Note: the PDK is modified. The flow below ran on IHP SG13G2 with a modified .lib file, in which the cells' delays, pin capacitances and power were randomly rescaled. The results are therefore not those of the original IHP SG13G2. The other PDK files (.lef, .gds, wire RC) are unchanged.

**src/rtl/incoming_port_handler.sv**
```systemverilog
// Receive side of one router link: buffers inbound packets, XY-routes the head
// packet and holds it in an output register until its target accepts it.
module incoming_port_handler #(
  parameter int unsigned NETWORK_ADDRESS_WIDTH    = 4,
  parameter int unsigned CACHE_BANK_ADDRESS_WIDTH = 8,
  parameter int unsigned DATA_WIDTH               = 32,
  parameter int unsigned BUFFER_DEPTH             = 4,
  parameter int unsigned LOCAL_X                  = 1,
  parameter int unsigned LOCAL_Y                  = 1
) (
  input  logic                                                clk,
  input  logic                                                reset,
  input  logic [NETWORK_ADDRESS_WIDTH+CACHE_BANK_ADDRESS_WIDTH-1:0] destinationAddressIn,
  input  logic [NETWORK_ADDRESS_WIDTH-1:0]                    requesterAddressIn,
  input  logic                                                readIn,
  input  logic                                                writeIn,
  input  logic [DATA_WIDTH-1:0]                               dataIn,
  output logic                                                bufferFull,
  input  logic                                                stall_NORTH,
  input  logic                                                stall_SOUTH,
  input  logic                                                stall_EAST,
  input  logic                                                stall_WEST,
  input  logic                                                stall_LOCAL,
  output logic                                                selectBit_NORTH,
  output logic                                                selectBit_SOUTH,
  output logic                                                selectBit_EAST,
  output logic                                                selectBit_WEST,
  output logic                                                selectBit_LOCAL,
  output logic [NETWORK_ADDRESS_WIDTH+CACHE_BANK_ADDRESS_WIDTH-1:0] destinationAddressOut,
  output logic [NETWORK_ADDRESS_WIDTH-1:0]                    requesterAddressOut,
  output logic                                                readOut,
  output logic                                                writeOut,
  output logic [DATA_WIDTH-1:0]                               dataOut,
  output logic [7:0]                                          errorCount
);

  localparam int unsigned NAW  = NETWORK_ADDRESS_WIDTH;
  localparam int unsigned CBAW = CACHE_BANK_ADDRESS_WIDTH;
  localparam int unsigned DAW  = NAW + CBAW;
  localparam int unsigned HW   = NAW / 2;
  localparam int unsigned PTRW = $clog2(BUFFER_DEPTH);
  localparam int unsigned CNTW = PTRW + 1;
  localparam int unsigned NTGT = 5;

  // One-hot target bit positions
  localparam int unsigned T_NORTH = 0;
  localparam int unsigned T_SOUTH = 1;
  localparam int unsigned T_EAST  = 2;
  localparam int unsigned T_WEST  = 3;
  localparam int unsigned T_LOCAL = 4;

  typedef struct packed {
    logic [DAW-1:0]        dest;
    logic [NAW-1:0]        req;
    logic                  read;
    logic                  write;
    logic [DATA_WIDTH-1:0] data;
  } packet_t;

  packet_t          mem [BUFFER_DEPTH];
  logic [PTRW-1:0]  wrPtr, rdPtr;
  logic [CNTW-1:0]  count;
  logic [NTGT-1:0]  selectReg;

  packet_t          inPkt, headPkt;
  logic             inValid, malformed, enq, dropEvt;
  logic             outValid, releaseOut, load;
  logic [NTGT-1:0]  stallVec, routeSel;
  logic [HW-1:0]    dx, dy;
  logic [CNTW-1:0]  countNext;

  // Admission, release and load decisions from registered state only
  always_comb begin
    inPkt      = '{dest: destinationAddressIn, req: requesterAddressIn,
                   read: readIn, write: writeIn, data: dataIn};
    headPkt    = mem[rdPtr];
    inValid    = readIn ^ writeIn;
    malformed  = readIn & writeIn;
    enq        = inValid && (count < CNTW'(BUFFER_DEPTH));
    dropEvt    = malformed || (inValid && !enq);
    stallVec   = {stall_LOCAL, stall_WEST, stall_EAST, stall_SOUTH, stall_NORTH};
    outValid   = |selectReg;
    releaseOut = |(selectReg & ~stallVec);
    load       = (count != '0) && (!outValid || releaseOut);
    countNext  = count + CNTW'(enq) - CNTW'(load);
  end

  // XY routing: resolve X first, then Y, otherwise deliver locally
  always_comb begin
    dx       = headPkt.dest[CBAW +: HW];
    dy       = headPkt.dest[CBAW + HW +: HW];
    routeSel = '0;
    if (dx > HW'(LOCAL_X))      routeSel[T_EAST]  = 1'b1;
    else if (dx < HW'(LOCAL_X)) routeSel[T_WEST]  = 1'b1;
    else if (dy > HW'(LOCAL_Y)) routeSel[T_SOUTH] = 1'b1;
    else if (dy < HW'(LOCAL_Y)) routeSel[T_NORTH] = 1'b1;
    else                        routeSel[T_LOCAL] = 1'b1;
  end

  // Packet storage carries no reset; validity lives in the pointers/count
  always_ff @(posedge clk) begin
    if (enq) mem[wrPtr] <= inPkt;
  end

  always_ff @(posedge clk) begin
    if (reset) begin
      wrPtr      <= '0;
      rdPtr      <= '0;
      count      <= '0;
      bufferFull <= 1'b0;
      errorCount <= '0;
    end else begin
      if (enq)  wrPtr <= wrPtr + PTRW'(1);
      if (load) rdPtr <= rdPtr + PTRW'(1);
      count      <= countNext;
      bufferFull <= (countNext == CNTW'(BUFFER_DEPTH));
      if (dropEvt && (errorCount != 8'hFF)) errorCount <= errorCount + 8'd1;
    end
  end

  // Output register; address/data keep their last value when idle
  always_ff @(posedge clk) begin
    if (reset) begin
      selectReg             <= '0;
      readOut               <= 1'b0;
      writeOut              <= 1'b0;
      destinationAddressOut <= '0;
      requesterAddressOut   <= '0;
      dataOut               <= '0;
    end else if (load) begin
      selectReg             <= routeSel;
      readOut               <= headPkt.read;
      writeOut              <= headPkt.write;
      destinationAddressOut <= headPkt.dest;
      requesterAddressOut   <= headPkt.req;
      dataOut               <= headPkt.data;
    end else if (releaseOut) begin
      selectReg <= '0;
      readOut   <= 1'b0;
      writeOut  <= 1'b0;
    end
  end

  assign selectBit_NORTH = selectReg[T_NORTH];
  assign selectBit_SOUTH = selectReg[T_SOUTH];
  assign selectBit_EAST  = selectReg[T_EAST];
  assign selectBit_WEST  = selectReg[T_WEST];
  assign selectBit_LOCAL = selectReg[T_LOCAL];

endmodule

```
**config.mk**
```make
export PLATFORM = ihp-sg13g2
export DESIGN_NAME = incoming_port_handler
export DESIGN_NICKNAME = d
export VERILOG_FILES = /design/src/rtl/incoming_port_handler.sv
export SDC_FILE = /design/constraint.sdc
export NUM_CORES = 1
export LEC_CHECK = 0
export ABC_AREA = 1
export BUFFER_PORTS_ARGS = -buffer_cell sg13g2_buf_2
export CORE_ASPECT_RATIO = 1.5
export CORE_MARGIN = 22
export CORE_UTILIZATION = 51
export CTS_CLUSTER_DIAMETER = 100
export CTS_CLUSTER_SIZE = 5
export DETAILED_ROUTE_END_ITERATION = 10
export LIB_FILES = /design/modified/sg13g2_stdcell_typ_1p20V_25C.lib
export PLACE_DENSITY = 0.68
export SETUP_SLACK_MARGIN = 0.2
export SYNTH_ARGS = -nofsm -noshare
export SYNTH_HDL_FRONTEND = slang
export SYNTH_SLANG_ARGS = --single-unit
```
**constraint.sdc**
```tcl
create_clock -name clk -period 1.81 [get_ports clk]
set_input_delay 0.181 -clock clk [delete_from_list [all_inputs] [get_ports clk]]
set_output_delay 0.181 -clock clk [all_outputs]
set_load 0.02 [all_outputs]
```
**ihp-sg13g2_excerpts/config.mk**
```make
# From ihp-sg13g2/config.mk (excerpt)
# The design's config.mk overrides what is set with ?=.
export DONT_USE_CELLS += \
sg13g2_lgcp_1 \
sg13g2_sighold \
sg13g2_slgcp_1 \
sg13g2_dfrbp_2
export IO_PLACER_V ?= Metal2
export IO_PLACER_H ?= Metal3
export CORE_MARGIN ?= 17.5
export PLACE_DENSITY ?= 0.65
export MIN_ROUTING_LAYER    ?= Metal2
export MAX_ROUTING_LAYER    ?= Metal5
```
**ihp-sg13g2_excerpts/tech.lef**
```lef
# From ihp-sg13g2/lef/sg13g2_tech.lef (excerpt)
LAYER Metal2
  TYPE ROUTING ;
  DIRECTION VERTICAL ;
  PITCH 0.48 ;
  WIDTH 0.20 ;
END Metal2
LAYER Metal3
  TYPE ROUTING ;
  DIRECTION HORIZONTAL ;
  PITCH 0.42 ;
  WIDTH 0.20 ;
END Metal3
LAYER Metal4
  TYPE ROUTING ;
  DIRECTION VERTICAL ;
  PITCH 0.48 ;
  WIDTH 0.20 ;
END Metal4
LAYER Metal5
  TYPE ROUTING ;
  DIRECTION HORIZONTAL ;
  PITCH 0.42 ;
  WIDTH 0.20 ;
END Metal5
# From ihp-sg13g2/lef/sg13g2_stdcell.lef (excerpt)
SITE CoreSite
  CLASS CORE ;
  SIZE 0.48 BY 3.78 ;
END CoreSite
```
**ihp-sg13g2_excerpts/setRC.tcl**
```tcl
# From ihp-sg13g2/setRC.tcl (excerpt)
# kohm/um and pF/um, for estimates until the routed wires are extracted.
set_layer_rc -layer Metal2 -resistance 2.53519E-03 -capacitance 1.69121E-04
set_layer_rc -layer Metal3 -resistance 1.54329E-03 -capacitance 1.82832E-04
set_layer_rc -layer Metal4 -resistance 6.31424E-04 -capacitance 1.66454E-04
set_layer_rc -layer Metal5 -resistance 6.84051E-04 -capacitance 8.57431E-05
set_wire_rc -signal -resistance 2.07259E-03 -capacitance 1.73072E-04
set_wire_rc -clock -resistance 2.48603E-03 -capacitance 1.44812E-04
```
**ihp-sg13g2_excerpts/modified/cells.lib**
```liberty
/* Modified .lib (not the original IHP SG13G2 values) */
/* An excerpt, not the whole library; the values are the modified ones that the flow read. Cells:
   for some kinds of gate, the type with the most total area after synthesis of run 1. It also
   covers part of the worst setup path after layout of run 1. Delay tables are given for some arcs
   of that path, cut to the rows and columns near its slews and loads. Where several tables fit an
   arc's edges, the slowest sets its delay; tables that set no delay on this path are left out.
   Further tables are examples, with their first few index points only. Other cells, attributes and
   tables are omitted. */
/* /design/modified/sg13g2_stdcell_typ_1p20V_25C.lib (modified) */
library (sg13g2_stdcell_typ_1p20V_25C) {
  delay_model : table_lookup;
  capacitive_load_unit (1,pf);
  leakage_power_unit : "1pW";
  time_unit : "1ns";
  voltage_unit : "1V";
  nom_voltage : 1.2;
  power_lut_template (POWER_7x7ds1) {
    variable_1 : input_transition_time;
    variable_2 : total_output_net_capacitance;
  }
  lu_table_template (TIMING_DELAY_7x7ds1) {
    variable_1 : input_net_transition;
    variable_2 : total_output_net_capacitance;
  }
  power_lut_template (passive_POWER_7x1ds1) {
    variable_1 : input_transition_time;
  }
  cell (sg13g2_a21o_1) {
    area : 12.7008;
    pin (X) {
      direction : "output";
      function : "((A1*A2)+B1)";
      timing () {
        related_pin : "B1";
        timing_sense : positive_unate;
        timing_type : combinational;
        when : "(A1 * !A2)";
        cell_fall (TIMING_DELAY_7x7ds1) {
          index_1 ("0.0186, 0.0966");
          index_2 ("0.001, 0.0234, 0.039");
          values ( \
            "0.139717, 0.239867, 0.295587", \
            "0.189953, 0.290679, 0.346892" \
          );
        }
      }
    }
    pin (A1) {
      direction : "input";
      capacitance : 0.0025817;
      rise_capacitance : 0.00257448;
      fall_capacitance : 0.00258893;
    }
    pin (A2) {
      direction : "input";
      capacitance : 0.00266697;
      rise_capacitance : 0.00270882;
      fall_capacitance : 0.00262512;
    }
    pin (B1) {
      direction : "input";
      capacitance : 0.00250005;
      rise_capacitance : 0.00256116;
      fall_capacitance : 0.00243894;
    }
  }
  cell (sg13g2_a21oi_1) {
    area : 9.072;
    cell_leakage_power : 67.5414;
    pin (Y) {
      direction : "output";
      function : "!((A1*A2)+B1)";
      internal_power () {
        related_pin : "B1";
        rise_power (POWER_7x7ds1) {
          index_1 ("0.0186, 0.0966, 0.174");
          index_2 ("0.001, 0.0234");
          values ( \
            "0.00169768, 0.0020364", \
            "0.00165268, 0.00184801", \
            "0.00176926, 0.00179006" \
          );
        }
      }
    }
    pin (A1) {
      direction : "input";
      capacitance : 0.00286322;
      rise_capacitance : 0.00283662;
      fall_capacitance : 0.00288982;
    }
    pin (A2) {
      direction : "input";
      capacitance : 0.00289702;
      rise_capacitance : 0.00294103;
      fall_capacitance : 0.002853;
    }
    pin (B1) {
      direction : "input";
      capacitance : 0.00273438;
      rise_capacitance : 0.00280136;
      fall_capacitance : 0.0026674;
    }
  }
  cell (sg13g2_and3_1) {
    area : 12.7008;
    cell_leakage_power : 124.663;
    pin (X) {
      direction : "output";
      function : "(A*B*C)";
      timing () {
        related_pin : "A";
        timing_sense : positive_unate;
        timing_type : combinational;
        cell_rise (TIMING_DELAY_7x7ds1) {
          index_1 ("0.0186, 0.0966, 0.174");
          index_2 ("0.001, 0.0234");
          values ( \
            "0.13575, 0.249917", \
            "0.183767, 0.298705", \
            "0.218722, 0.335978" \
          );
        }
      }
    }
    pin (A) {
      direction : "input";
      capacitance : 0.00223143;
      rise_capacitance : 0.00222517;
      fall_capacitance : 0.00223769;
    }
    pin (B) {
      direction : "input";
      capacitance : 0.00221268;
      rise_capacitance : 0.00224975;
      fall_capacitance : 0.00217562;
    }
    pin (C) {
      direction : "input";
      capacitance : 0.00221978;
      rise_capacitance : 0.00226742;
      fall_capacitance : 0.00217215;
    }
  }
  cell (sg13g2_buf_16) {
    area : 45.36;
    pin (X) {
      direction : "output";
      function : "A";
      timing () {
        related_pin : "A";
        timing_sense : positive_unate;
        timing_type : combinational;
        cell_fall (TIMING_DELAY_7x7ds1) {
          index_1 ("0.0186, 0.0966");
          index_2 ("0.001, 0.3744");
          values ( \
            "0.0896345, 0.183975", \
            "0.142223, 0.238401" \
          );
        }
      }
    }
    pin (A) {
      direction : "input";
      capacitance : 0.0126169;
      rise_capacitance : 0.0128285;
      fall_capacitance : 0.0124054;
    }
  }
  cell (sg13g2_buf_8) {
    area : 23.5872;
    cell_leakage_power : 692.69;
    pin (X) {
      direction : "output";
      function : "A";
    }
    pin (A) {
      direction : "input";
      capacitance : 0.00633868;
      rise_capacitance : 0.00644455;
      fall_capacitance : 0.00623281;
    }
  }
  cell (sg13g2_dfrbpq_1) {
    area : 48.9888;
    cell_leakage_power : 484.99;
    pin (Q) {
      direction : "output";
      function : "IQ";
    }
    pin (CLK) {
      direction : "input";
      capacitance : 0.00221574;
      rise_capacitance : 0.00237548;
      fall_capacitance : 0.00202938;
      internal_power () {
        rise_power (passive_POWER_7x1ds1) {
          index_1 ("0.0186, 0.0966");
          values ( \
            "0.0114887, 0.0110869" \
          );
        }
      }
    }
    pin (D) {
      direction : "input";
      capacitance : 0.0011357;
      rise_capacitance : 0.00112762;
      fall_capacitance : 0.00114378;
    }
    pin (RESET_B) {
      direction : "input";
      capacitance : 0.00406933;
      rise_capacitance : 0.00407727;
      fall_capacitance : 0.0040627;
    }
    ff (IQ,IQN) {
      clear : "RESET_B'";
      clocked_on : "CLK";
      next_state : "D";
    }
  }
  cell (sg13g2_dfrbpq_2) {
    area : 50.8032;
    pin (Q) {
      direction : "output";
      function : "IQ";
      timing () {
        related_pin : "CLK";
        timing_sense : non_unate;
        timing_type : rising_edge;
        cell_fall (TIMING_DELAY_7x7ds1) {
          index_1 ("0.0186, 0.0966");
          index_2 ("0.001, 0.0468");
          values ( \
            "0.211831, 0.291045", \
            "0.259554, 0.338676" \
          );
        }
      }
    }
    pin (CLK) {
      direction : "input";
      capacitance : 0.00222325;
      rise_capacitance : 0.00238326;
      fall_capacitance : 0.00203657;
    }
    pin (D) {
      direction : "input";
      capacitance : 0.00113862;
      rise_capacitance : 0.00113066;
      fall_capacitance : 0.00114659;
    }
    pin (RESET_B) {
      direction : "input";
      capacitance : 0.00410458;
      rise_capacitance : 0.00411286;
      fall_capacitance : 0.00409767;
    }
    ff (IQ,IQN) {
      clear : "RESET_B'";
      clocked_on : "CLK";
      next_state : "D";
    }
  }
  cell (sg13g2_inv_1) {
    area : 5.4432;
    cell_leakage_power : 33.3917;
    pin (Y) {
      direction : "output";
      function : "!(A)";
    }
    pin (A) {
      direction : "input";
      capacitance : 0.00209324;
      rise_capacitance : 0.00213102;
      fall_capacitance : 0.00205547;
    }
  }
  cell (sg13g2_inv_4) {
    area : 10.8864;
    pin (Y) {
      direction : "output";
      function : "!(A)";
      timing () {
        related_pin : "A";
        timing_sense : negative_unate;
        timing_type : combinational;
        cell_fall (TIMING_DELAY_7x7ds1) {
          index_1 ("0.0966, 0.174, 0.3294");
          index_2 ("0.001, 0.0936");
          values ( \
            "0.0431734, 0.158864", \
            "0.0539108, 0.204696", \
            "0.067304, 0.273314" \
          );
        }
      }
    }
    pin (A) {
      direction : "input";
      capacitance : 0.0081914;
      rise_capacitance : 0.00833828;
      fall_capacitance : 0.00804445;
    }
  }
  cell (sg13g2_mux2_1) {
    area : 18.144;
    cell_leakage_power : 113.316;
    pin (X) {
      direction : "output";
      function : "(!S*A0)+(S*A1)";
      timing () {
        related_pin : "A0";
        timing_sense : positive_unate;
        timing_type : combinational;
        cell_rise (TIMING_DELAY_7x7ds1) {
          index_1 ("0.0186, 0.0966");
          index_2 ("0.001, 0.0234, 0.039");
          values ( \
            "0.0832059, 0.157582, 0.204333", \
            "0.120608, 0.195335, 0.242187" \
          );
        }
      }
    }
    pin (A0) {
      direction : "input";
      capacitance : 0.00286397;
      rise_capacitance : 0.0029077;
      fall_capacitance : 0.00282022;
    }
    pin (A1) {
      direction : "input";
      capacitance : 0.00297115;
      rise_capacitance : 0.00301471;
      fall_capacitance : 0.00292759;
    }
    pin (S) {
      direction : "input";
      capacitance : 0.00520182;
      rise_capacitance : 0.00524949;
      fall_capacitance : 0.00515415;
    }
  }
  cell (sg13g2_nand2_1) {
    area : 7.2576;
    pin (Y) {
      direction : "output";
      function : "!(A*B)";
      timing () {
        related_pin : "A";
        timing_sense : negative_unate;
        timing_type : combinational;
        cell_rise (TIMING_DELAY_7x7ds1) {
          index_1 ("0.0186, 0.0966");
          index_2 ("0.001, 0.0234");
          values ( \
            "0.0361216, 0.138108", \
            "0.0694919, 0.205926" \
          );
        }
      }
    }
    pin (A) {
      direction : "input";
      capacitance : 0.00204901;
      rise_capacitance : 0.00207862;
      fall_capacitance : 0.0020194;
    }
    pin (B) {
      direction : "input";
      capacitance : 0.00211447;
      rise_capacitance : 0.00219818;
      fall_capacitance : 0.00203074;
    }
  }
  cell (sg13g2_nand2b_1) {
    area : 9.072;
    cell_leakage_power : 72.0261;
    pin (Y) {
      direction : "output";
      function : "!(!A_N*B)";
    }
    pin (A_N) {
      direction : "input";
      capacitance : 0.00159195;
      rise_capacitance : 0.00161319;
      fall_capacitance : 0.0015707;
    }
    pin (B) {
      direction : "input";
      capacitance : 0.00214801;
      rise_capacitance : 0.00223203;
      fall_capacitance : 0.002064;
    }
  }
  cell (sg13g2_nor2_1) {
    area : 7.2576;
    cell_leakage_power : 51.4126;
    pin (Y) {
      direction : "output";
      function : "!(A+B)";
      internal_power () {
        related_pin : "B";
        rise_power (POWER_7x7ds1) {
          index_1 ("0.0186, 0.0966, 0.174");
          index_2 ("0.001, 0.0234, 0.039");
          values ( \
            "0.00163174, 0.00193694, 0.00193878", \
            "0.00157081, 0.00175191, 0.00177786", \
            "0.00168337, 0.00173576, 0.00174966" \
          );
        }
      }
    }
    pin (A) {
      direction : "input";
      capacitance : 0.00322312;
      rise_capacitance : 0.00319291;
      fall_capacitance : 0.00325333;
    }
    pin (B) {
      direction : "input";
      capacitance : 0.0030942;
      rise_capacitance : 0.00317234;
      fall_capacitance : 0.00301606;
    }
  }
  cell (sg13g2_nor2_2) {
    area : 10.8864;
    pin (Y) {
      direction : "output";
      function : "!(A+B)";
      timing () {
        related_pin : "A";
        timing_sense : negative_unate;
        timing_type : combinational;
        cell_rise (TIMING_DELAY_7x7ds1) {
          index_1 ("0.0186, 0.0966");
          index_2 ("0.001, 0.0234");
          values ( \
            "0.0417583, 0.112575", \
            "0.0664918, 0.145112" \
          );
        }
      }
    }
    pin (A) {
      direction : "input";
      capacitance : 0.00615152;
      rise_capacitance : 0.00610306;
      fall_capacitance : 0.00619998;
    }
    pin (B) {
      direction : "input";
      capacitance : 0.00594058;
      rise_capacitance : 0.00609619;
      fall_capacitance : 0.00578496;
    }
  }
  cell (sg13g2_o21ai_1) {
    area : 9.072;
    cell_leakage_power : 65.8528;
    pin (Y) {
      direction : "output";
      function : "!((A1+A2)*B1)";
      timing () {
        related_pin : "B1";
        timing_sense : negative_unate;
        timing_type : combinational;
        when : "(!A1 * A2)";
        cell_fall (TIMING_DELAY_7x7ds1) {
          index_1 ("0.0186, 0.0966, 0.174");
          index_2 ("0.001, 0.0234, 0.039");
          values ( \
            "0.0482414, 0.198165, 0.299702", \
            "0.0810835, 0.26055, 0.363615", \
            "0.0985233, 0.31388, 0.423936" \
          );
        }
      }
    }
    pin (A1) {
      direction : "input";
      capacitance : 0.00269724;
      rise_capacitance : 0.00277134;
      fall_capacitance : 0.00262314;
    }
    pin (A2) {
      direction : "input";
      capacitance : 0.00267248;
      rise_capacitance : 0.00282203;
      fall_capacitance : 0.00252293;
    }
    pin (B1) {
      direction : "input";
      capacitance : 0.0025677;
      rise_capacitance : 0.0026397;
      fall_capacitance : 0.00249571;
    }
  }
  cell (sg13g2_tiehi) {
    area : 7.2576;
    cell_leakage_power : 30.1944;
    pin (L_HI) {
      direction : "output";
      function : "1";
    }
  }
  cell (sg13g2_xnor2_1) {
    area : 14.5152;
    cell_leakage_power : 101.279;
    pin (Y) {
      direction : "output";
      function : "!(A^B)";
      timing () {
        related_pin : "A";
        timing_sense : non_unate;
        timing_type : combinational;
        cell_rise (TIMING_DELAY_7x7ds1) {
          index_1 ("0.0186, 0.0966");
          index_2 ("0.001, 0.0234");
          values ( \
            "0.0783304, 0.268438", \
            "0.11799, 0.31476" \
          );
        }
      }
    }
    pin (A) {
      direction : "input";
      capacitance : 0.00522826;
      rise_capacitance : 0.00525913;
      fall_capacitance : 0.0051974;
    }
    pin (B) {
      direction : "input";
      capacitance : 0.00473213;
      rise_capacitance : 0.00475194;
      fall_capacitance : 0.00471232;
    }
  }
}
```
The following results are with the modified .lib, not the original.
**The excerpt's cells in the synthesized netlist of run 1**

Instances and area:

| cell type | count | area of all instances (um^2) |
|---|---|---|
| dfrbpq_1 | 273 | 13373.9 |
| a21oi_1 | 210 | 1905.1 |
| nor2_1 | 243 | 1763.6 |
| mux2_1 | 45 | 816.5 |
| buf_8 | 34 | 802.0 |
| inv_1 | 114 | 620.5 |
| o21ai_1 | 51 | 462.7 |
| nand2b_1 | 47 | 426.4 |
| nand2_1 | 56 | 406.4 |
| nor2_2 | 13 | 141.5 |
| buf_16 | 2 | 90.7 |
| inv_4 | 3 | 32.7 |
| a21o_1 | 2 | 25.4 |
| and3_1 | 2 | 25.4 |
| xnor2_1 | 1 | 14.5 |
| tiehi | 1 | 7.3 |
| types not in the excerpt (15) | 211 | 2273.2 |
| all cells | 1308 | 23187.8 |

**Worst setup path after layout of run 1, arc by arc**

Extracted parasitics: loads include the wires, and delays are computed at the effective capacitance, not at the whole load.

- Kind: register -> register
- Launch clock arrival: 0.4580 ns

Arcs:

| cell type | pins | transitions | input wire delay (ns) | slew at the input (ns) | output load (pF) | arc delay (ns) |
|---|---|---|---|---|---|---|
| dfrbpq_2 | CLK -> Q | rise -> fall | 0.0000 | 0.0317 | 0.0058 | 0.2282 |
| a21o_1 | B1 -> X | fall -> fall | 0.0000 | 0.0301 | 0.0103 | 0.1889 |
| nor2_2 | A -> Y | fall -> rise | 0.0000 | 0.0738 | 0.0196 | 0.1224 |
| inv_4 | A -> Y | rise -> fall | 0.0004 | 0.1045 | 0.0251 | 0.0752 |
| nor2_2 | A -> Y | fall -> rise | 0.0002 | 0.0519 | 0.0077 | 0.0744 |
| nand2_2 | A -> Y | rise -> fall | 0.0001 | 0.0646 | 0.0271 | 0.1656 |
| buf_8 | A -> X | fall -> fall | 0.0005 | 0.1684 | 0.0243 | 0.1870 |
| buf_16 | A -> X | fall -> fall | 0.0004 | 0.0429 | 0.1216 | 0.1356 |
| buf_16 | A -> X | fall -> fall | 0.0018 | 0.0542 | 0.0346 | 0.1221 |
| nand2_1 | A -> Y | fall -> rise | 0.0005 | 0.0332 | 0.0082 | 0.0772 |
| o21ai_1 | B1 -> Y | rise -> fall | 0.0001 | 0.0783 | 0.0062 | 0.1132 |

- Arrival time: 1.9522 ns
- Data required time: 2.0826 ns
- Setup slack: 0.1304 ns

The following results are with the modified .lib, not the original.
==> results.md, run 1 <==
Run status:
- The flow ran to the end, and the final reports show no timing, DRC or antenna violations.

Setup path:
- The logic depth of the worst register-to-register path is 10.
- The required time of the critical path is approximately 2.1 ns.
- The startpoint identified for the worst register-to-register timing path is count[2]$_SDFF_PP0_.
- The worst endpoint data arrival time is roughly 2 ns.
- The worst setup path is of the reg -> reg kind.
- Along the worst path, the maximum fanout reaches 8.
- The terminus of the critical flop-to-flop path is mem[3][45]$_DFFE_PP_.
- Tracing the worst setup path back leads to its startpoint at count[2]$_SDFF_PP0_.
- The nature of the critical path startpoint is a register.
- The setup slack of the worst register-to-register path is about 0.13 ns.
- STA classifies the critical path endpoint as a register.

Worst hold path:
- The worst hold endpoint is mem[1][6]$_DFFE_PP_.
- The number of cells traversed by the worst hold path is 3.
- The kind of path behind the tightest hold check is in -> reg.
- The critical hold path startpoint is dataIn[6].

Final layout:
- After filler insertion, the fill cell instance count of the layout stands at slightly above 2000.
- In the final layout, the share of cells above drive strength 1 is roughly 22%.
- Compared with the post-synthesis result, the final layout area differs by 36.4%.
- The number of standard cells in the layout, taps in and fillers out is 1911.
- The area used by multi-input combinational logic is about 7800 sq um.
- The total area of sequential cells is between 10000 and 15000 sq um.
- 0 antenna diodes ended up in the layout.
- After routing the design area is 31600 sq um.
- The most common cell after layout, fill and taps aside is tiehi.
- Cells fill between 70% and 80% of the core in the end.
- The library cells used most frequently in the layout, excluding fill and tap cells, are tiehi (273), dfrbpq_1 (269), nor2_1 (232), a21oi_1 (194), buf_2 (161).
- The net count of the finished layout is just under 2000.

Place:
- The total instance count after detailed placement is between 1500 and 2000.
- At the end of routability-driven placement, the weighted congestion stood at approximately 0.52.
- The cell area reported after detailed placement is 26200 sq um.
- The minimum setup slack after placement is -0.220 ns.
- The count of buffers inserted at the top-level ports is 120.
- After legalization and detailed placement, the total HPWL measured about 33000 um.

Flow run:
- The tool flagged a number of max-cap violations equal to 0.

Timing:
- Setup violations remaining at the end of the flow were counted as 0.
- The part of the cycle the worst path needs is 92.8%.
- The total count of max-transition violations in the final report is 0.
- The maximum clock frequency is 595 MHz.
- The total negative slack is 0 ns.
- The number of max-fanout violations in the final report is 0.
- The worst pin sits at a relative slew slack of 84.6%.
- The hold violation total from the final report is 0.
- The final setup slack of the worst path is about 0.13 ns.
- The clock period minus worst slack is 1.68 ns.
- Setup repair after global routing could not meet its margin everywhere.
- The final worst clock skew is 0.0160 ns.
- The transition time at the pin with the least slew margin is between 0.3 and 0.4 ns.
- The worst-case hold slack is 0.0378 ns.

Detailed routing:
- In this run, the number of DRC markers left after iteration 0 of detailed routing was around 360.
- Once detail routing completed, the nets flagged for antenna violations numbered 0.
- The final wirelength is ~45000 um.
- The routed design uses about 17000 um of Metal3 wire.
- The DRC violation count after routing is 0.
- After detailed routing, the average wire length per cell comes to approximately 24 um.
- In the routed layout, each cell is associated on average with a via count of roughly 5.3.
- The routed length on Metal4 is ~1300 um.
- Summing over every cut layer, the via total after detailed routing is between 10000 and 15000.
- The routed length on Metal2 is about 27000 um.
- The number of iterations in the first detailed-routing pass is 5.

GRT:
- The pin count of the biggest net entering global routing is 9.
- For this run the aggregate overflow at the end of global routing stands at 0.
- The initial antenna violation count is 0.
- Global routing used roughly 8.7% of the available tracks across all layers.
- The global-route wire length before repair is 67900 um.
- The via count of the first global-routing pass came to 10400.

Floorplan:
- The die is around 220 um wide.
- The initialized floorplan defines 68 standard-cell rows.
- For this configuration, the core starts out at a cell density of about half.
- The die extent in y is around 300 um.
- The top-level I/O count is between 100 and 150.
- The number of well taps is 0.
- The area of the core region is 44700 sq um.
- The area enclosed by the die boundary is 66600 sq um.

Pwr:
- The total power after layout is 24.6 mW.
- The total power divided by cell area is 778 nW/um^2.
- Across the VDD grid, the largest voltage drop is a little under 10 mV.
- Summed over all cells, the static leakage comes to between 700 and 800 nW.

Clock tree:
- The register clock-pin slew on the reported worst setup and hold paths is approximately 0.03 ns.
- The longest clock path from root to sink contains 3 buffers.
- Counting the buffers created by CTS gives 64.
- The maximum level of the CTS H-tree is 3.
- The clock network latency to the later pin of the worst-skew pair is between 0.4 and 0.5 ns.
- The number of clock sinks seen by CTS is about 270.
- The tree is rooted in a buf_8.
- The TritonCTS clock tree is done.

Synth:
- The dominant cell type by area after synthesis is dfrbpq_1.
- The mapped netlist covers approximately 23000 sq um.
- After synthesis, the netlist uses 31 different library cells.
- After synthesis, the mean cell area works out to roughly 18 sq um.
- After synthesis the netlist holds a flip-flop and latch count of approximately 270.
- The share of synthesized area occupied by flip-flops and latches is around 58%.
- The top cell type's share of synthesized area is 57.7%.
- For this run, the number of Yosys warnings is 1.
- Synthesis handed over a netlist of 1308 instances.
- By area the synthesized netlist is led by dfrbpq_1 (58%), a21oi_1 (8.2%), nor2_1 (7.6%).
final cells by class:
| class | count | share of cell area [%] |
|---|---|---|
| sequential | 273 | 42.3 |
| inverter | 124 | 2.29 |
| tie | 273 | 6.26 |
| timing repair buffer | 358 | 15.6 |
| clock buffer | 65 | 8.70 |
| clock inverter | 1 | 0.0229 |
| multi-input combinational | 817 | 24.8 |
sequential cells by signal, indices dropped and copies added, names as in the netlist, named ones only:
signal and count:
mem 200, dataOut 32, destinationAddressOut 12, errorCount 8
selectReg 5, requesterAddressOut 4, count 3, rdPtr 2
wrPtr 2, bufferFull 1, readOut 1, writeOut 1
power breakdown:
part	switching [mW]	internal (mW)	total, mW
Clock	1.68	3.21	4.90
Combinational	3.71	2.97	6.68
Sequential	0.889	12.1	13.0
synth_stat cells:
master	number
a221oi_1	44
a21oi_1	210
a22oi_1	6
nand2_2	11
nor3_2	2
nand2_1	56
inv_8	1
buf_1	24
buf_2	17
nor2_2	13
buf_16	2
nor3_1	60
nor2b_2	4
tiehi	1
and3_1	2
inv_1	114
nand2b_1	47
buf_4	16
nor2b_1	15
buf_8	34
nor2_1	243
nand2b_2	3
a21o_1	2
dfrbpq_1	273
inv_4	3
nand3_1	1
inv_2	6
nor4_1	1
o21ai_1	51
mux2_1	45
xnor2_1	1
worst max-delay path by stage:
| stage | cells past startpoint | end |
|---|---|---|
| 2_1_floorplan | 12 | errorCount[5]$_SDFFE_PP0P_ |
| 3_3_place_gp | 8 | mem[2][39]$_DFFE_PP_ |
| 3_5_place_dp | 10 | mem[3][43]$_DFFE_PP_ |
| 4_1_cts | 9 | mem[3][1]$_DFFE_PP_ |
| 5_1_grt | 10 | mem[3][45]$_DFFE_PP_ |
| 6_report | 10 | mem[3][45]$_DFFE_PP_ |
layer usage:
layer	part of all wire (%)	vias to the layer above	global-route usage, %
Metal4	2.9	6	0.252
Metal2	60	4482	23.5
Metal1	-	5508	-
Metal5	0.093	-	0
Metal3	37	167	12.2
kinds of logic after synthesis:
| kind of cell | count (synthesis) | synth area share (%) |
|---|---|---|
| multiplexers | 45 | 3.52 |
| AND/OR/NAND/NOR | 458 | 16.0 |
| flip-flops | 273 | 57.7 |
| buffers and inverters | 217 | 9.35 |
| AO/OA/AOI/OAI | 313 | 13.4 |
| other | 1 | 0.0313 |
| XOR/XNOR | 1 | 0.0626 |
timing repair:
item / 4_1_cts / 5_1_grt
endpoints found under the setup margin: 230 / 214
hold buffers: 5 / 0
resized for setup: 87 / 230
gates cloned: 0 / 0
pin swaps: 9 / 28
setup buffers: 24 / 30
hold endpoints to repair: 6 / 0
critical path: stages, from the launching register on:
cell and delay (ns):
dfrbpq_2 0.23, a21o_1 0.19, nor2_2 0.12, inv_4 0.08, nor2_2 0.07, nand2_2 0.17
buf_8 0.19, buf_16 0.14, buf_16 0.12, nand2_1 0.08, o21ai_1 0.11
(Power assumes the default switching activity.)
==> run 2, diff against run 1 <==
--- a/config.mk
+++ b/config.mk
@@ -5,7 +5,6 @@
 export SDC_FILE = /design/constraint.sdc
 export NUM_CORES = 1
 export LEC_CHECK = 0
-export ABC_AREA = 1
 export BUFFER_PORTS_ARGS = -buffer_cell sg13g2_buf_2
 export CORE_ASPECT_RATIO = 1.5
 export CORE_MARGIN = 22
@@ -14,7 +13,7 @@
 export CTS_CLUSTER_SIZE = 5
 export DETAILED_ROUTE_END_ITERATION = 10
 export LIB_FILES = /design/modified/sg13g2_stdcell_typ_1p20V_25C.lib
-export PLACE_DENSITY = 0.68
+export PLACE_DENSITY = 0.69
 export SETUP_SLACK_MARGIN = 0.2
 export SYNTH_ARGS = -nofsm -noshare
 export SYNTH_HDL_FRONTEND = slang
The following results are with the modified .lib, not the original.
==> run 2 against run 1 <==
Flip-flop and latch count is the same. Power shrank 14%. Cell area shrank 4.8%. Synthesized cell count shrank 34%. Largest power group unchanged. Highest routed layer is now Metal4.
==> results.md, run 2 <==
Synth:
- The average size of a mapped cell is 26.2 sq um (+48%).
- The number of cells produced by synthesis was 869 (-34%).
- Ranked by total cell area, the synthesized netlist is headed by dfrbpq_1 (59%), mux2_1 (16%), mux4_1 (8.4%).
- In the post-synthesis netlist, the cell with the most instances is dfrbpq_1.
- The distinct cell type count of the synthesized netlist was 33 (+6.5%).
- The flip-flop and latch count after synthesis came to 273 (unchanged).
- The most instantiated flip-flop cell in the synthesis netlist is dfrbpq_1.
- The area of the mapped netlist came to 22700 sq um (-1.9%).
- The dominant cell type by area after synthesis is dfrbpq_1.
- The top cell type's share of synthesized area is 58.8% (+1.1 points).
- The number of warning messages in the yosys log is 1 (unchanged).
- After synthesis, the most frequently instantiated cells are dfrbpq_1 (273), mux2_1 (200), a21oi_1 (62), nand3_1 (62), o21ai_1 (57).
- The share of synthesized area occupied by flip-flops and latches came to 58.8% (+1.1 points).

Detailed routing:
- The length of routed Metal3 wiring was 17700 um (+4.4%).
- The number of iterations in the first detailed-routing pass is 4 (-1).
- The post-detailed-route wirelength per cell was 28.9 um (+22%).
- The number of antenna-violating nets in the routed design is 0 (unchanged).
- The final wirelength is 42500 um (-6.2%).
- The routed length on Metal4 is 554 um (-58%).
- The routed length on Metal2 is 24300 um (-10%).
- The DRC violation count after routing is 0 (unchanged).
- The DRC marker count from the first detailed-route iteration is 323 (-11%).
- The per-cell via count in the routed design came to 5.56 (+4.5%).
- The via count of the routed design was 8164 (-20%).

Setup path:
- The required time of the critical path is 2.08 ns (about the same).
- The maximum fanout encountered on the critical timing path is 8 (unchanged).
- The worst endpoint data arrival time is 2.06 ns (+0.11 ns).
- STA classifies the critical path endpoint as a register.
- The startpoint-to-endpoint class of the critical path is reg -> reg.
- The nature of the critical path startpoint is a register.

Timing:
- The number of endpoints failing setup at the final stage was 0 (unchanged).
- The clock period minus worst slack came to 1.79 ns (+0.110 ns).
- The number of max-fanout violations in the final report is 0 (unchanged).
- The final worst clock skew is 0.00981 ns (-0.00621 ns).
- The total count of max-transition violations in the final report is 0 (unchanged).
- The part of the cycle the worst path needs came to 98.9% (+6.1 points).
- Setup repair after global routing could not meet its margin everywhere.
- The maximum clock frequency is 559 MHz (-6.2%).
- The normalized max-slew margin was 86.2% (+1.6 points).
- The transition time at the pin with the least slew margin is 0.346 ns (-0.0394 ns).
- The hold violation total from the final report is 0 (unchanged).

Place:
- The half-perimeter wire length after placement is 31700 um (-3.5%).
- The total instance count after detailed placement is 1324 (-26%).
- The final estimated routing congestion in global placement is 0.528 (+2.4%).
- The count of buffers inserted at the top-level ports is 120 (unchanged).

Floorplan:
- The area of the core region is 44300 sq um (-0.83%).
- The die extent in y is 303 um (-0.83%).
- The overall die width came to 216 um (-0.77%).
- The area enclosed by the die boundary is 65500 sq um (-1.6%).
- The number of core rows is 68 (unchanged).
- The top-level I/O count is 121 (unchanged).
- The number of well taps was 0 (unchanged).
- The initial cell density of the core is 51.3% (-0.58 points).

GRT:
- The via count of the first global-routing pass is 8938 (-14%).
- The all-layer global routing usage is 8.44% (-0.22 points).
- The global-route wire length before repair is 64300 um (-5.3%).
- The global route total overflow is 0 (unchanged).
- The pin count of the biggest net entering global routing was 9 (unchanged).
- The initial antenna violation count is 0 (unchanged).

Final layout:
- The post-layout net count is 1526 (-22%).
- The count of inserted antenna diode cells was 0 (unchanged).
- The top cell types in the final layout, fill and taps aside, are tiehi (273), dfrbpq_1 (268), mux2_1 (200), buf_2 (169), buf_1 (82).
- The flip-flop count of the largest register after layout was 200 (unchanged).
- In the final layout, the registers with the most flip-flops are mem: 200 flops, dataOut: 32 flops, destinationAddressOut: 12 flops.
- The fraction of final layout cells sized beyond drive strength 1 is 19.9% (-2.1 points).
- The largest register by flop count is mem.
- The number of standard cells in the layout, taps in and fillers out is 1469 (-23%).
- The most common cell after layout, fill and taps aside is tiehi.
- The layout-stage area growth over the synthesis result is 32.4%.

Clock tree:
- The clock network latency to the later pin of the worst-skew pair is 0.45 ns (about the same).
- The root buffer cell is buf_8.
- The number of buffers on the longest clock path is 3 (unchanged).
- The register clock-pin slew on the reported worst setup and hold paths is 0.03 ns (about the same).
- The number of clock sinks seen by CTS is 273 (unchanged).
- The number of buffers inserted during clock tree synthesis is 64 (unchanged).
- TritonCTS built the clock tree.
- The maximum level of the CTS H-tree came to 3 (unchanged).

Run status:
- The run finished with clean final reports.

Pwr:
- The static leakage power is 742 nW (+2.6%).
- The total power divided by cell area is 703 nW/um^2 (-9.7%).
- The total power after layout is 21.2 mW (-14%).
- The peak supply drop is 27.7 mV (+180%).

Worst hold path:
- The tightest min-delay check is of the in -> reg type.

Flow run:
- The count of max-cap constraint violations is 0 (unchanged).
==> run 2: cell count changes in the layout (fill, tap and decap cells not counted), moves of 43 or more <==
cell | before | now
nor2_1 | 232 | 15
mux2_1 | 45 | 200
a21oi_1 | 194 | 61
inv_1 | 113 | 6
nand3_1 | 1 | 62
nor3_1 | 56 | 4
mux4_1 | 0 | 50
buf_8 | 72 | 25
a221oi_1 | 44 | 1
==> run 2: cells by family (layout without fill, tap and decap cells) <==
group	Yosys count	in the layout	synth area share [%]
flip-flops	273	273	58.8
multiplexers	250	250	24.3
AND/OR/NAND/NOR	133	133	5.35
AO/OA/AOI/OAI	121	121	4.87
buffers and inverters	83	411	6.10
XOR/XNOR	8	8	0.511
other	1	273	0.0319
==> run 2: layout make-up <==
class,count,area (sq um)
clock buffer,65,2750
clock inverter,1,7.26
fill,1892,14200
inverter,6,32.7
multi-input combinational,512,8010
sequential,273,13400
tie,273,1980
timing repair buffer,339,3940
==> run 2: worst max-delay path, cell delays in order, from the launching register on <==
cell      delay [ns]
dfrbpq_2        0.25
buf_1           0.10
buf_1           0.09
or2_1           0.12
or3_1           0.18
and3_2          0.22
buf_16          0.16
buf_1           0.13
or4_1           0.23
a21oi_1         0.13
==> run 2: metrics by stage <==
stage                     utilization (%)  setup WS (ns)  instance area [sq um]  setup TNS, ns  hold WS (ns)
final                                68.0         0.0200                  30100              0        0.0271
after global routing                 68.0        -0.0952                  30100          -1.05       0.00398
after CTS                            67.0          0.105                  29700              0       0.00693
after detailed placement             57.7         -0.117                  25600         -0.575         0.375
after global placement               57.7        -0.0589                  25600         -0.370         0.374
after floorplan                         -          0.300                  24700              0         0.329
==> run 2: path summary, 6_finish.rpt <==
check | startpoint | end | slack (ns) | depth (start not counted)
setup / recovery | selectReg[3]$_SDFFE_PP0P_ | selectReg[4]$_SDFFE_PP0P_ | 0.02 | 9
hold / removal | destinationAddressIn[6] | mem[3][44]$_DFFE_PP_ | 0.03 | 2
setup reg to reg | selectReg[3]$_SDFFE_PP0P_ | selectReg[4]$_SDFFE_PP0P_ | 0.02 | 9
hold reg to reg | mem[1][34]$_DFFE_PP_ | mem[1][34]$_DFFE_PP_ | 0.39 | 1
==> run 2: power breakdown <==
group	internal [mW]	total (mW)	switching (mW)
clock	3.21	4.90	1.69
combinational	2.29	4.01	1.72
sequential	11.5	12.3	0.761
==> run 2: layer usage <==
metal   global-route usage (%)  share of wire (%)
Metal5                       0                  0
Metal2                    22.1                 57
Metal3                    12.6                 42
Metal4                   0.167                1.3
==> run 2: what timing repair did <==
item                                    in CTS  in global routing
hold endpoints to repair                   178                  0
endpoints found under the setup margin      68                164
gates resized for setup                     63                 48
setup buffers                               22                 11
hold buffers                                46                  0
pin swaps                                   35                 47
